**src/rtl/pll_reset_ctrl.sv**
```systemverilog
// pll_reset_ctrl: synchronises the PLL locked flag and sequences the system reset of the PLL clock domain.
// Optional lock-loss status (lock_lost, loss_count) is built only when PLL_RESET_LOSS_CNT_EN is defined.
`default_nettype none

module pll_reset_ctrl #(
  parameter int SYNC_STAGES   = 2,
  parameter int STABLE_CYCLES = 1024,
  parameter int HOLD_CYCLES   = 16,
  parameter int CNT_W         = 8
) (
  input  logic             clock,
  input  logic             reset_n,
  input  logic             locked,
  input  logic             clear_lost,
  output logic             sys_reset_n,
  output logic             ready,
  output logic             lock_lost,
  output logic [CNT_W-1:0] loss_count
);

  localparam int MAX_CYC = (STABLE_CYCLES > HOLD_CYCLES) ? STABLE_CYCLES : HOLD_CYCLES;
  localparam int CW      = (MAX_CYC > 1) ? $clog2(MAX_CYC) : 1;
  localparam logic [CW-1:0] STABLE_LAST = CW'(STABLE_CYCLES - 1);
  localparam logic [CW-1:0] HOLD_LAST   = CW'(HOLD_CYCLES - 1);

  typedef enum logic [1:0] {
    WAIT_LOCK = 2'd0,
    STABILIZE = 2'd1,
    RUN       = 2'd2,
    HOLD      = 2'd3
  } state_t;

  state_t                 state_q, state_d;
  logic [CW-1:0]          cnt_q, cnt_d;
  logic [SYNC_STAGES-1:0] sync_q;
  logic                   locked_s;
  logic                   run_q;
  logic                   loss_event;

  assign locked_s = sync_q[SYNC_STAGES-1];

  always_ff @(posedge clock or negedge reset_n) begin
    if (!reset_n) begin
      sync_q  <= '0;
      state_q <= WAIT_LOCK;
      cnt_q   <= '0;
      run_q   <= 1'b0;
    end else begin
      sync_q  <= {sync_q[SYNC_STAGES-2:0], locked};
      state_q <= state_d;
      cnt_q   <= cnt_d;
      run_q   <= (state_d == RUN);
    end
  end

  always_comb begin
    state_d    = state_q;
    cnt_d      = cnt_q;
    loss_event = 1'b0;
    case (state_q)
      WAIT_LOCK: begin
        if (locked_s) begin
          state_d = STABILIZE;
          cnt_d   = '0;
        end
      end
      STABILIZE: begin
        // Any drop, however short, forces a full requalification.
        if (!locked_s)                state_d = WAIT_LOCK;
        else if (cnt_q == STABLE_LAST) state_d = RUN;
        else                          cnt_d   = cnt_q + 1'b1;
      end
      RUN: begin
        if (!locked_s) begin
          state_d    = HOLD;
          cnt_d      = '0;
          loss_event = 1'b1;
        end
      end
      HOLD: begin
        if (cnt_q == HOLD_LAST) state_d = WAIT_LOCK;
        else                    cnt_d   = cnt_q + 1'b1;
      end
      default: state_d = WAIT_LOCK;
    endcase
  end

  assign sys_reset_n = run_q;
  assign ready       = run_q;

`ifdef PLL_RESET_LOSS_CNT_EN
  logic             lost_q;
  logic [CNT_W-1:0] count_q;

  // A loss event on the same edge as clear_lost takes priority and counts as the first loss.
  always_ff @(posedge clock or negedge reset_n) begin
    if (!reset_n) begin
      lost_q  <= 1'b0;
      count_q <= '0;
    end else if (loss_event) begin
      lost_q  <= 1'b1;
      if (clear_lost)   count_q <= CNT_W'(1);
      else if (!(&count_q)) count_q <= count_q + 1'b1;
    end else if (clear_lost) begin
      lost_q  <= 1'b0;
      count_q <= '0;
    end
  end

  assign lock_lost  = lost_q;
  assign loss_count = count_q;
`else
  logic unused_status;
  assign unused_status = clear_lost ^ loss_event;
  assign lock_lost     = 1'b0;
  assign loss_count    = '0;
`endif

endmodule

`default_nettype wire

```
**config.mk**
```make
export PLATFORM = ihp-sg13g2
export DESIGN_NAME = pll_reset_ctrl
export DESIGN_NICKNAME = d
export VERILOG_FILES = /design/src/rtl/pll_reset_ctrl.sv
export SDC_FILE = /design/constraint.sdc
export NUM_CORES = 1
export LEC_CHECK = 0
export ABC_CLOCK_PERIOD_IN_PS = 1730
export BUFFER_PORTS_ARGS = -buffer_cell sg13g2_buf_1
export CORE_AREA = 30 30 93 96
export CTS_CLUSTER_DIAMETER = 40
export DETAILED_ROUTE_END_ITERATION = 10
export DIE_AREA = 0 0 123 126
export GPL_TIMING_DRIVEN = 0
export REMOVE_ABC_BUFFERS = 1
export SYNTH_ARGS = -nofsm -noshare
export SYNTH_HDL_FRONTEND = slang
export SYNTH_SLANG_ARGS = --single-unit
```
**constraint.sdc**
```tcl
create_clock -name clock -period 1.73 [get_ports clock]
set_clock_uncertainty 0.2 [all_clocks]
set_input_delay 0.346 -clock clock [delete_from_list [all_inputs] [get_ports clock]]
set_output_delay 0.346 -clock clock [all_outputs]
set_load 0.02 [all_outputs]
```
Word level (Yosys, flattened, before mapping)
Index checks and enable logic that the tools add are counted.

word-level totals
  logic and storage cells = 30
  register bits after elaboration = 15
  input bits = 4

cells by class
  mux-type cells = 12
  reduce and logical (&&, ||, !) cells = 2
  equal/unequal tests = 11
  add/sub/neg operators = 1

operators by type and width
  kind                     count
  $mux W10                 5
  $pmux W10 S4             1
  $add A10 B1 Y10 const B  1
  $eq A10 B10 Y1 const B   1
  $eq A10 B4 Y1 const B    1
  $mux W2                  5
  $ne A2 B2 Y1 const B     5
  $pmux W2 S4              1
  $eq A2 B2 Y1 const B     3
  $reduce_and A5 Y1        1
  $eq A2 B1 Y1 const B     1
  $logic_not A2 Y1         1

Longest topological paths before layout
Gate-level depths: netlist of run 1.

  depth in word-level cells = 5
  depth in mapped cells = 7

Worst setup path before layout of run 1
No wires, ideal clock.

  path type = reg2reg
  from = register state_q[0]
  to = register cnt_q[8]
  setup time = 0.123 ns
  period minus slack after synthesis = 1.344 ns
  cell stages (with the launch flop) = 8
  data required time = 1.407 ns
  slack = 0.386 ns
  data arrival time = 1.021 ns
  cell sequence = dfrbpq_1 -> buf_8 -> and4_1 -> nand4_1 -> a22oi_1 -> buf_8 -> nand2b_1 -> o21ai_1

between the ends
  word-level cells in the longest chain between the ends = 3
  elaborated cells between the ends (all ways) = 11

ends and longest elaborated chain
  what                                  RTL line  RTL
  start: declaration                    33        state_t state_q, state_d;
  start signal: assignment              50        state_q <= state_d;
  $eq A2 B2 Y1 (tied with other cells)  60        case (state_q)
  $ne A2 B2 Y1 (no line)                -
  $reduce_and A5 Y1 (no line)           -
  end signal: assignment                51        cnt_q <= cnt_d;
  end: declaration                      34        logic [CW-1:0] cnt_q, cnt_d;

Parallel ways exist; a longest one is shown, timed or not.
A chain may end at the register's enable or synchronous reset.

Final worst setup path of run 1
  from = register state_q[0]
  to = register cnt_q[4]

Same word-level chain as after synthesis.

==> out/results.tsv, run 1 <==
metric	value	unit
initial_core_util	0.382	
dr.pass1.iters	4	
reg2reg_from	state_q[0]$_DFF_PN0_	
cts_setup_buffers	0	
hold-path-cell-count	0	
reg2regPathDepth	6	
yosysWarnings	1	
final_hold_viol_count	1	
cts_sinks	15	
area_growth	2.72	%
maxCapViolations	0	
portBuffers	4	
core	4010	um^2
synth_area_leaders	dfrbpq_1, o21ai_1, buf_1	
yosys.area.top_type	dfrbpq_1	
seq_power_share	0.734	
drive_above_1_share	0.0741	
p_per_area	432	nW/um^2
maxSlewViolCount	0	
post-route-util	0.393	
grt_overflow	0	
numCtsBuffers	5	
grt_setup_unrepaired	no	
arrival	1480	ps
fp-row-count	17	
io_pins	15	
fin_cells	108	
yosysSeqAreaShare	0.479	
p_comb_frac	0.065	
crit_slowest_cell	dfrbpq_1	
gp_congestion	0.513	
synthCells	99	
n_tap_cell	0	
grt_max_degree	9	
netlist_area	1530	um^2
fin_nets	113	
cts_hold_buf	0	
internal_power	0.000560	W
clk_latency	180	ps
clkPwrFrac	0.202	
route.detailed.drc	0	
endpoint_kind	flop	
die_width	123	um
ys_ff_latch	15	
fin_crit_sh	0.932	
grt_pass1_vias	653	
dp_cells	102	
min-delay-path-class	flop to flop	
root_buffer	buf_2	
finalCriticalPeriod	1610	ps
dr_wl_metal4	31	um
num_vias	652	
avgSynthCellArea	15.5	um^2
crit_type	flop to flop	
die_y	126	um
worst_pin_slew	247	ps
n_antenna_cell	0	
netlist.area_leader.share	0.479	
violations	negative hold slack	
synth_cell_type_count	26	
clk_pin_slew	50	ps
drv_fanout	0	
drt_iter0_markers	45	
cts_max_path_buffers	2	
hpwlAfterDp	1870	um
rr_endpoint	cnt_q[4]$_DFFE_PN0P_	
wirelength	2570	um
via_per_inst	6.04	
cts_tree	done	
path_cells	and4_1 > nand4_1 > a22oi_1 > buf_2 > nand2b_2 > o21ai_1	
cp_slowest_stage_delay	280	ps
die_area	15500	um^2
ir_drop	3.25	mV
status	finished with violations	
swShare	0.177	
switchingPower	0.000120	W
cp.required	1600	ps
holdWs	-2.53	ps
r2r_slack	120	ps
grt_util_all_layers	0.0245	
wire_per_inst	23.8	um
max_freq	0.620	GHz
hold_end	sync_q[1]$_DFF_PN0_	
htree_levels	2	
ant_nets	0	
metal2_length	1300	um
grt_pass1_wl	4050	um
routed-wl-metal3	1240	um
setup_viol	0	
min_from	sync_q[0]$_DFF_PN0_	
leakagePower	155	nW
cp_max_fo	8	
start_kind	flop	
max_slew_margin	0.902	
grt_antenna_before_repair	0	
## critical path: cells and delay by family (launching register included)
kind,cells,cell delay [ps]
buffers and inverters,1,170
AO/OA/AOI/OAI,2,240
flip-flops,1,280
AND/OR/NAND/NOR,3,600
## power groups by stage
stage	Clock [W]	Combinational (W)	Sequential (W)
floorplan	0	0.0000306	0.000502
global placement	0	0.0000392	0.000505
detailed placement	0	0.0000421	0.000506
CTS	0.000144	0.0000422	0.000499
global route	0.000157	0.0000493	0.000500
finish	0.000137	0.0000440	0.000499
## area by class of cell
cell class                 instances  area, um^2
clock buffer                       5        45.4
clock inverter                     1        5.44
fill                             266        2430
inverter                           4        21.8
multi-input combinational         66         642
sequential                        15         735
tie                                9        65.3
timing repair buffer               8        59.9
## sequential cells by signal, summed over array words and instances (netlist names)
name     count
state_q      2
sync_q       2
cnt_q       10
ready        1
## worst max path at each step
stage,end,startpoint,slack (ps)
final,cnt_q[4]$_DFFE_PN0P_,state_q[0]$_DFF_PN0_,120
after global routing,cnt_q[3]$_DFFE_PN0P_,state_q[0]$_DFF_PN0_,30
after CTS,cnt_q[4]$_DFFE_PN0P_,state_q[0]$_DFF_PN0_,70
after detailed placement,cnt_q[4]$_DFFE_PN0P_,state_q[0]$_DFF_PN0_,80
after global placement,cnt_q[1]$_DFFE_PN0P_,state_q[0]$_DFF_PN0_,-100
after floorplan,cnt_q[1]$_DFFE_PN0P_,state_q[0]$_DFF_PN0_,210
## metrics by stage
stage	cell area [um^2]	power [W]	setup TNS [ps]	setup slack, ps	hold slack, ps
final	1570	0.000680	0	117	-2.53
after CTS	1570	0.000686	0	65.6	0.00847
after global routing	1570	0.000706	0	33.4	4.27
after detailed placement	1520	0.000548	0	79.3	-13.4
after floorplan	1460	0.000533	0	208	-16.4
after global placement	1490	0.000544	-704	-97.9	-16.0
## repair_timing
item / 4_1_cts / 5_1_grt
endpoints found under the setup margin: 0 / 7
resized for setup: 0 / 1
endpoints found under the hold margin: 0 / 0
## cell families after synthesis
| family | synth area share |
|---|---|
| buffers and inverters | 0.0970 |
| other | 0.00473 |
| AO/OA/AOI/OAI | 0.143 |
| XOR/XNOR | 0.00947 |
| flip-flops | 0.479 |
| AND/OR/NAND/NOR | 0.254 |
| multiplexers | 0.0118 |
## Yosys cell counts, drive strengths merged
| cell | number |
|---|---|
| o21ai | 17 |
| dfrbpq | 15 |
| buf | 13 |
| and2 | 9 |
| nand2 | 6 |
| nand2b | 5 |
| nand4 | 5 |
| inv | 4 |
| nor2 | 4 |
| a21oi | 3 |
| and3 | 3 |
| nand3 | 2 |
| nor2b | 2 |
| or2 | 2 |
| a21o | 1 |
| a221oi | 1 |
| a22oi | 1 |
| and4 | 1 |
| mux2 | 1 |
| nand3b | 1 |
| nor3 | 1 |
| tielo | 1 |
| xor2 | 1 |
## routing by layer
layer / vias to the layer above / track usage / part of all wire
Metal1: 349 / - / -
Metal5: - / 0 / 0
Metal2: 288 / 0.0592 / 0.51
Metal3: 15 / 0.0412 / 0.48
Metal4: 0 / 0 / 0.012
## cell usage in the layout, fill, tap and decap left out
cell | netlist | layout
tielo | 1 | 9
a21o_1 | 1 | 1
a221oi_1 | 1 | 1
xor2_1 | 1 | 1
mux2_1 | 1 | 1
nand4_1 | 5 | 5
nor2b_1 | 2 | 2
a22oi_1 | 1 | 1
and2_2 | 1 | 1
nand2b_2 | 1 | 1
and2_1 | 8 | 8
nand2b_1 | 4 | 4
nand3_1 | 2 | 2
inv_1 | 4 | 5
a21oi_1 | 3 | 3
nand3b_1 | 1 | 1
or2_1 | 2 | 2
o21ai_1 | 17 | 17
and4_1 | 1 | 1
buf_1 | 11 | 7
buf_2 | 0 | 6
dfrbpq_1 | 15 | 15
and3_1 | 3 | 3
nor3_1 | 1 | 1
nand2_1 | 6 | 6
nor2_1 | 4 | 4
(Power assumes the default switching activity.)
==> run 2: changes to the inputs <==
--- a/config.mk
+++ b/config.mk
@@ -5,7 +5,7 @@
 export SDC_FILE = /design/constraint.sdc
 export NUM_CORES = 1
 export LEC_CHECK = 0
-export ABC_CLOCK_PERIOD_IN_PS = 1730
+export ABC_CLOCK_PERIOD_IN_PS = 1620
 export BUFFER_PORTS_ARGS = -buffer_cell sg13g2_buf_1
 export CORE_AREA = 30 30 93 96
 export CTS_CLUSTER_DIAMETER = 40
==> constraint.sdc (replaced) <==
create_clock -name clock -period 1.62 [get_ports clock]
set_clock_uncertainty 0.2 [all_clocks]
set_input_delay 0.324 -clock clock [delete_from_list [all_inputs] [get_ports clock]]
set_output_delay 0.324 -clock clock [all_outputs]
set_load 0.02 [all_outputs]
==> out/results.tsv, run 2 (synthesized netlist as in run 1, its figures left out) <==
metric	value	unit
finalCriticalPeriod	1520	ps
dr_wl_metal4	69	um
metal2_length	1310	um
cts_tree	done	
numCtsBuffers	5	
clk_pin_slew	50	ps
num_vias	637	
drv_fanout	0	
hpwlAfterDp	1870	um
wirelength	2610	um
place_ws	-30.7	ps
cp_max_fo	8	
layout_common_cells	o21ai_1, dfrbpq_1, tielo, buf_1, and2_1	
area_growth	4.97	%
cts_max_path_buffers	2	
die_width	123	um
holdWs	-2.53	ps
regMostFlops	cnt_q	
grt_util_all_layers	0.0247	
start_kind	flop	
cts_sinks	15	
p_per_area	454	nW/um^2
leakagePower	153	nW
multiInputGateArea	642	um^2
final_hold_viol_count	1	
layout_setup_ws	103	ps
max_slew_margin	0.903	
violations	negative hold slack	
io_pins	15	
top_regs	cnt_q x10, state_q x2, sync_q x2	
fin_cells	111	
core	4010	um^2
htree_levels	2	
reg2reg_from	state_q[0]$_DFF_PN0_	
num-fill-cells	265	
ir_drop	2.04	mV
fin_crit_sh	0.937	
drt_iter0_markers	48	
max_freq	0.659	GHz
endpoint_kind	flop	
hold-path-cell-count	0	
fin_nets	116	
n_antenna_cell	0	
grt_max_degree	9	
worst_pin_slew	244	ps
root_buffer	buf_2	
largest_reg_flops	10	
maxCapViolations	0	
grt_pass1_vias	653	
wire_per_inst	23.5	um
hold_end	sync_q[1]$_DFF_PN0_	
status	finished with violations	
power	0.000730	W
clk_latency	180	ps
n_tap_cell	0	
dp_cells	102	
die_area	15500	um^2
via_per_inst	5.74	
die_y	126	um
rr_endpoint	cnt_q[4]$_DFFE_PN0P_	
layout_commonest_cell	o21ai_1	
portBuffers	4	
grt_pass1_wl	4080	um
gp_congestion	0.513	
maxSlewViolCount	0	
cp.required	1490	ps
grt_antenna_before_repair	0	
drive_above_1_share	0.0901	
setup_viol	0	
min_from	sync_q[0]$_DFF_PN0_	
grt_setup_unrepaired	no	
post-route-util	0.401	
initial_core_util	0.382	
routed-wl-metal3	1220	um
ant_nets	0	
arrival	1390	ps
r2r_slack	100	ps
dr.pass1.iters	4	
route.detailed.drc	0	
grt_overflow	0	
reg2regPathDepth	6	
crit_type	flop to flop	
fp-row-count	17	
min-delay-path-class	flop to flop	
regArea	738	um^2
-- run 2: stage by stage --
step	cell area (um^2)	setup TNS, ps
finish	1610	0
detailed placement	1520	-177
global route	1610	0
global placement	1490	-1670
floorplan	1460	0
CTS	1570	0
-- run 2: worst max path at each step --
stage	start	to
floorplan	state_q[0]$_DFF_PN0_	cnt_q[1]$_DFFE_PN0P_
global placement	state_q[0]$_DFF_PN0_	cnt_q[1]$_DFFE_PN0P_
detailed placement	state_q[0]$_DFF_PN0_	cnt_q[4]$_DFFE_PN0P_
CTS	state_q[0]$_DFF_PN0_	cnt_q[4]$_DFFE_PN0P_
global route	state_q[0]$_DFF_PN0_	cnt_q[3]$_DFFE_PN0P_
finish	state_q[0]$_DFF_PN0_	cnt_q[4]$_DFFE_PN0P_
-- run 2: metal layers --
layer,global-route usage,part of all wire
Metal2,0.0604,0.50
Metal4,0,0.026
Metal3,0.0407,0.47
Metal5,0,0
-- run 2: critical path, stage by stage (launching register included) --
cell and delay, ps:
dfrbpq_2 240, and4_1 200, nand4_1 170, a22oi_1 170, buf_2 170, nand2b_2 160, o21ai_1 80
-- run 2: power by group --
part,switching (W),internal [W]
sequential,0.0000140,0.000520
combinational,0.0000311,0.0000173
clock,0.0000844,0.0000628
total,0.000130,0.000601
-- run 2: cell type report --
type | count | share of cell area
Clock buffer | 5 | 0.0282
Clock inverter | 1 | 0.00338
Inverter | 4 | 0.0135
Multi-Input combinational cell | 66 | 0.399
Sequential cell | 15 | 0.459
Tie cell | 9 | 0.0406
Timing Repair Buffer | 11 | 0.0564
-- run 2: what timing repair did --
item | 4_1_cts | 5_1_grt
setup buffers | 0 | 2
gates resized for setup | 1 | 2
setup endpoints to repair | 8 | 8
hold endpoints to repair | 0 | 1
hold buffers | 0 | 1
pin swaps | 0 | 1
==> run 3: changes to the inputs <==
--- a/config.mk
+++ b/config.mk
@@ -12,6 +12,7 @@
 export DETAILED_ROUTE_END_ITERATION = 10
 export DIE_AREA = 0 0 123 126
 export GPL_TIMING_DRIVEN = 0
+export PLACE_DENSITY = 0.59
 export REMOVE_ABC_BUFFERS = 1
 export SYNTH_ARGS = -nofsm -noshare
 export SYNTH_HDL_FRONTEND = slang
==> out/results.tsv, run 3 (synthesized netlist as in run 1, its figures left out) <==
metric	value	unit
status	finished with violations	
violations	negative hold slack	
worst_pin_slew	241	ps
finalCriticalPeriod	1500	ps
cts_max_path_buffers	2	
swShare	0.176	
layout_common_cells	o21ai_1, dfrbpq_1, tielo, and2_1, buf_1	
numCtsBuffers	5	
wire_per_inst	22.7	um
max_freq	0.668	GHz
core	4010	um^2
n_antenna_cell	0	
p_per_area	459	nW/um^2
portBuffers	4	
seq_power_share	0.735	
endpoint_kind	flop	
hpwlAfterDp	1880	um
drv_fanout	0	
ant_nets	0	
grt_pass1_vias	604	
start_kind	flop	
fin_cells	109	
top_regs	cnt_q x10, state_q x2, sync_q x2	
grt_pass1_wl	3760	um
place_area	1520	um^2
grt_antenna_before_repair	0	
cp.required	1490	ps
fin_crit_sh	0.925	
layout_commonest_cell	o21ai_1	
n_tap_cell	0	
crit_type	flop to flop	
via_per_inst	5.88	
initial_core_util	0.382	
metal2_length	1430	um
grt_overflow	0	
dr_wl_metal4	28	um
clk_pin_slew	50	ps
clk_latency	190	ps
drt_iter0_markers	50	
fin_area	1580	um^2
cp_max_fo	8	
dp_cells	102	
grt_setup_unrepaired	no	
die_y	126	um
internal_power	0.000598	W
drive_above_1_share	0.0826	
multiInputGateArea	642	um^2
final_hold_viol_count	1	
regMostFlops	cnt_q	
maxSlewViolCount	0	
arrival	1360	ps
num-fill-cells	260	
max_slew_margin	0.904	
fp-row-count	17	
grt_util_all_layers	0.0227	
gp_congestion	0.503	
leakagePower	155	nW
htree_levels	2	
switchingPower	0.000128	W
route.detailed.drc	0	
clkPwrFrac	0.201	
routed-wl-metal3	1020	um
io_pins	15	
setup_viol	0	
maxCapViolations	0	
die_width	123	um
area_growth	3.31	%
root_buffer	buf_2	
largest_reg_flops	10	
grt_max_degree	9	
ir_drop	2.72	mV
cts_tree	done	
die_area	15500	um^2
holdWs	-1.93	ps
num_vias	641	
dr.pass1.iters	4	
wirelength	2470	um
regArea	737	um^2
p_comb_frac	0.065	
min-delay-path-class	flop to flop	
fin_nets	114	
cts_sinks	15	
## run 3: layer usage
metal   GRT usage  vias to the layer above  part of all wire
Metal5          0                        -                 0
Metal4          0                        0             0.011
Metal3     0.0347                        8              0.41
Metal2     0.0592                      280              0.58
Metal1          -                      353                 -
## run 3: area by class of cell
cell class / count / share of cell area
clock buffers: 5 / 0.0286
inverters: 4 / 0.0137
multi-input cells: 66 / 0.405
repair buffers: 9 / 0.0424
flip-flops and latches: 15 / 0.465
tie cells: 9 / 0.0412
clock inverters: 1 / 0.00344
## run 3: repair_timing
action,4_1_cts,5_1_grt
setup endpoints to repair,7,7
hold buffers,0,0
gates resized for setup,1,1
setup buffers,0,1
pin swaps,0,1
endpoints found under the hold margin,0,0
## run 3: final timing paths
check	from	endpoint	slack [ps]	cells after the start
hold / removal	sync_q[0]$_DFF_PN0_	sync_q[1]$_DFF_PN0_	-2	0
min in group asynchronous	reset_n	state_q[0]$_DFF_PN0_	340	2
max in group asynchronous	reset_n	cnt_q[5]$_DFFE_PN0P_	810	2
setup reg to reg	cnt_q[0]$_DFFE_PN0P_	cnt_q[5]$_DFFE_PN0P_	120	6
setup / recovery	cnt_q[0]$_DFFE_PN0P_	cnt_q[5]$_DFFE_PN0P_	120	6
hold reg to reg	sync_q[0]$_DFF_PN0_	sync_q[1]$_DFF_PN0_	-2	0
## run 3: power by group through the flow
| stage | clock [W] | combinational [W] | sequential (W) |
|---|---|---|---|
| CTS | 0.000152 | 0.0000450 | 0.000533 |
| global route | 0.000167 | 0.0000512 | 0.000534 |
| detailed placement | 0 | 0.0000445 | 0.000540 |
| global placement | 0 | 0.0000420 | 0.000539 |
| finish | 0.000146 | 0.0000470 | 0.000534 |
| floorplan | 0 | 0.0000327 | 0.000536 |
## run 3: worst max-delay path: stages (launching register included)
cell and delay (ps):
dfrbpq_1 260, and4_1 190, nand4_1 170, a22oi_1 150
buf_2 160, nand2b_2 160, o21ai_1 80
## run 3: metrics by stage
step / util / TNS [ps] / setup WS [ps] / total power, W
CTS: 0.393 / 0 / 46.6 / 0.000729
floorplan: - / 0 / 98.3 / 0.000569
global placement: 0.372 / -1850 / -232 / 0.000581
detailed placement: 0.380 / 0 / 2.16 / 0.000584
global route: 0.395 / 0 / 31.4 / 0.000752
finish: 0.395 / 0 / 122 / 0.000727
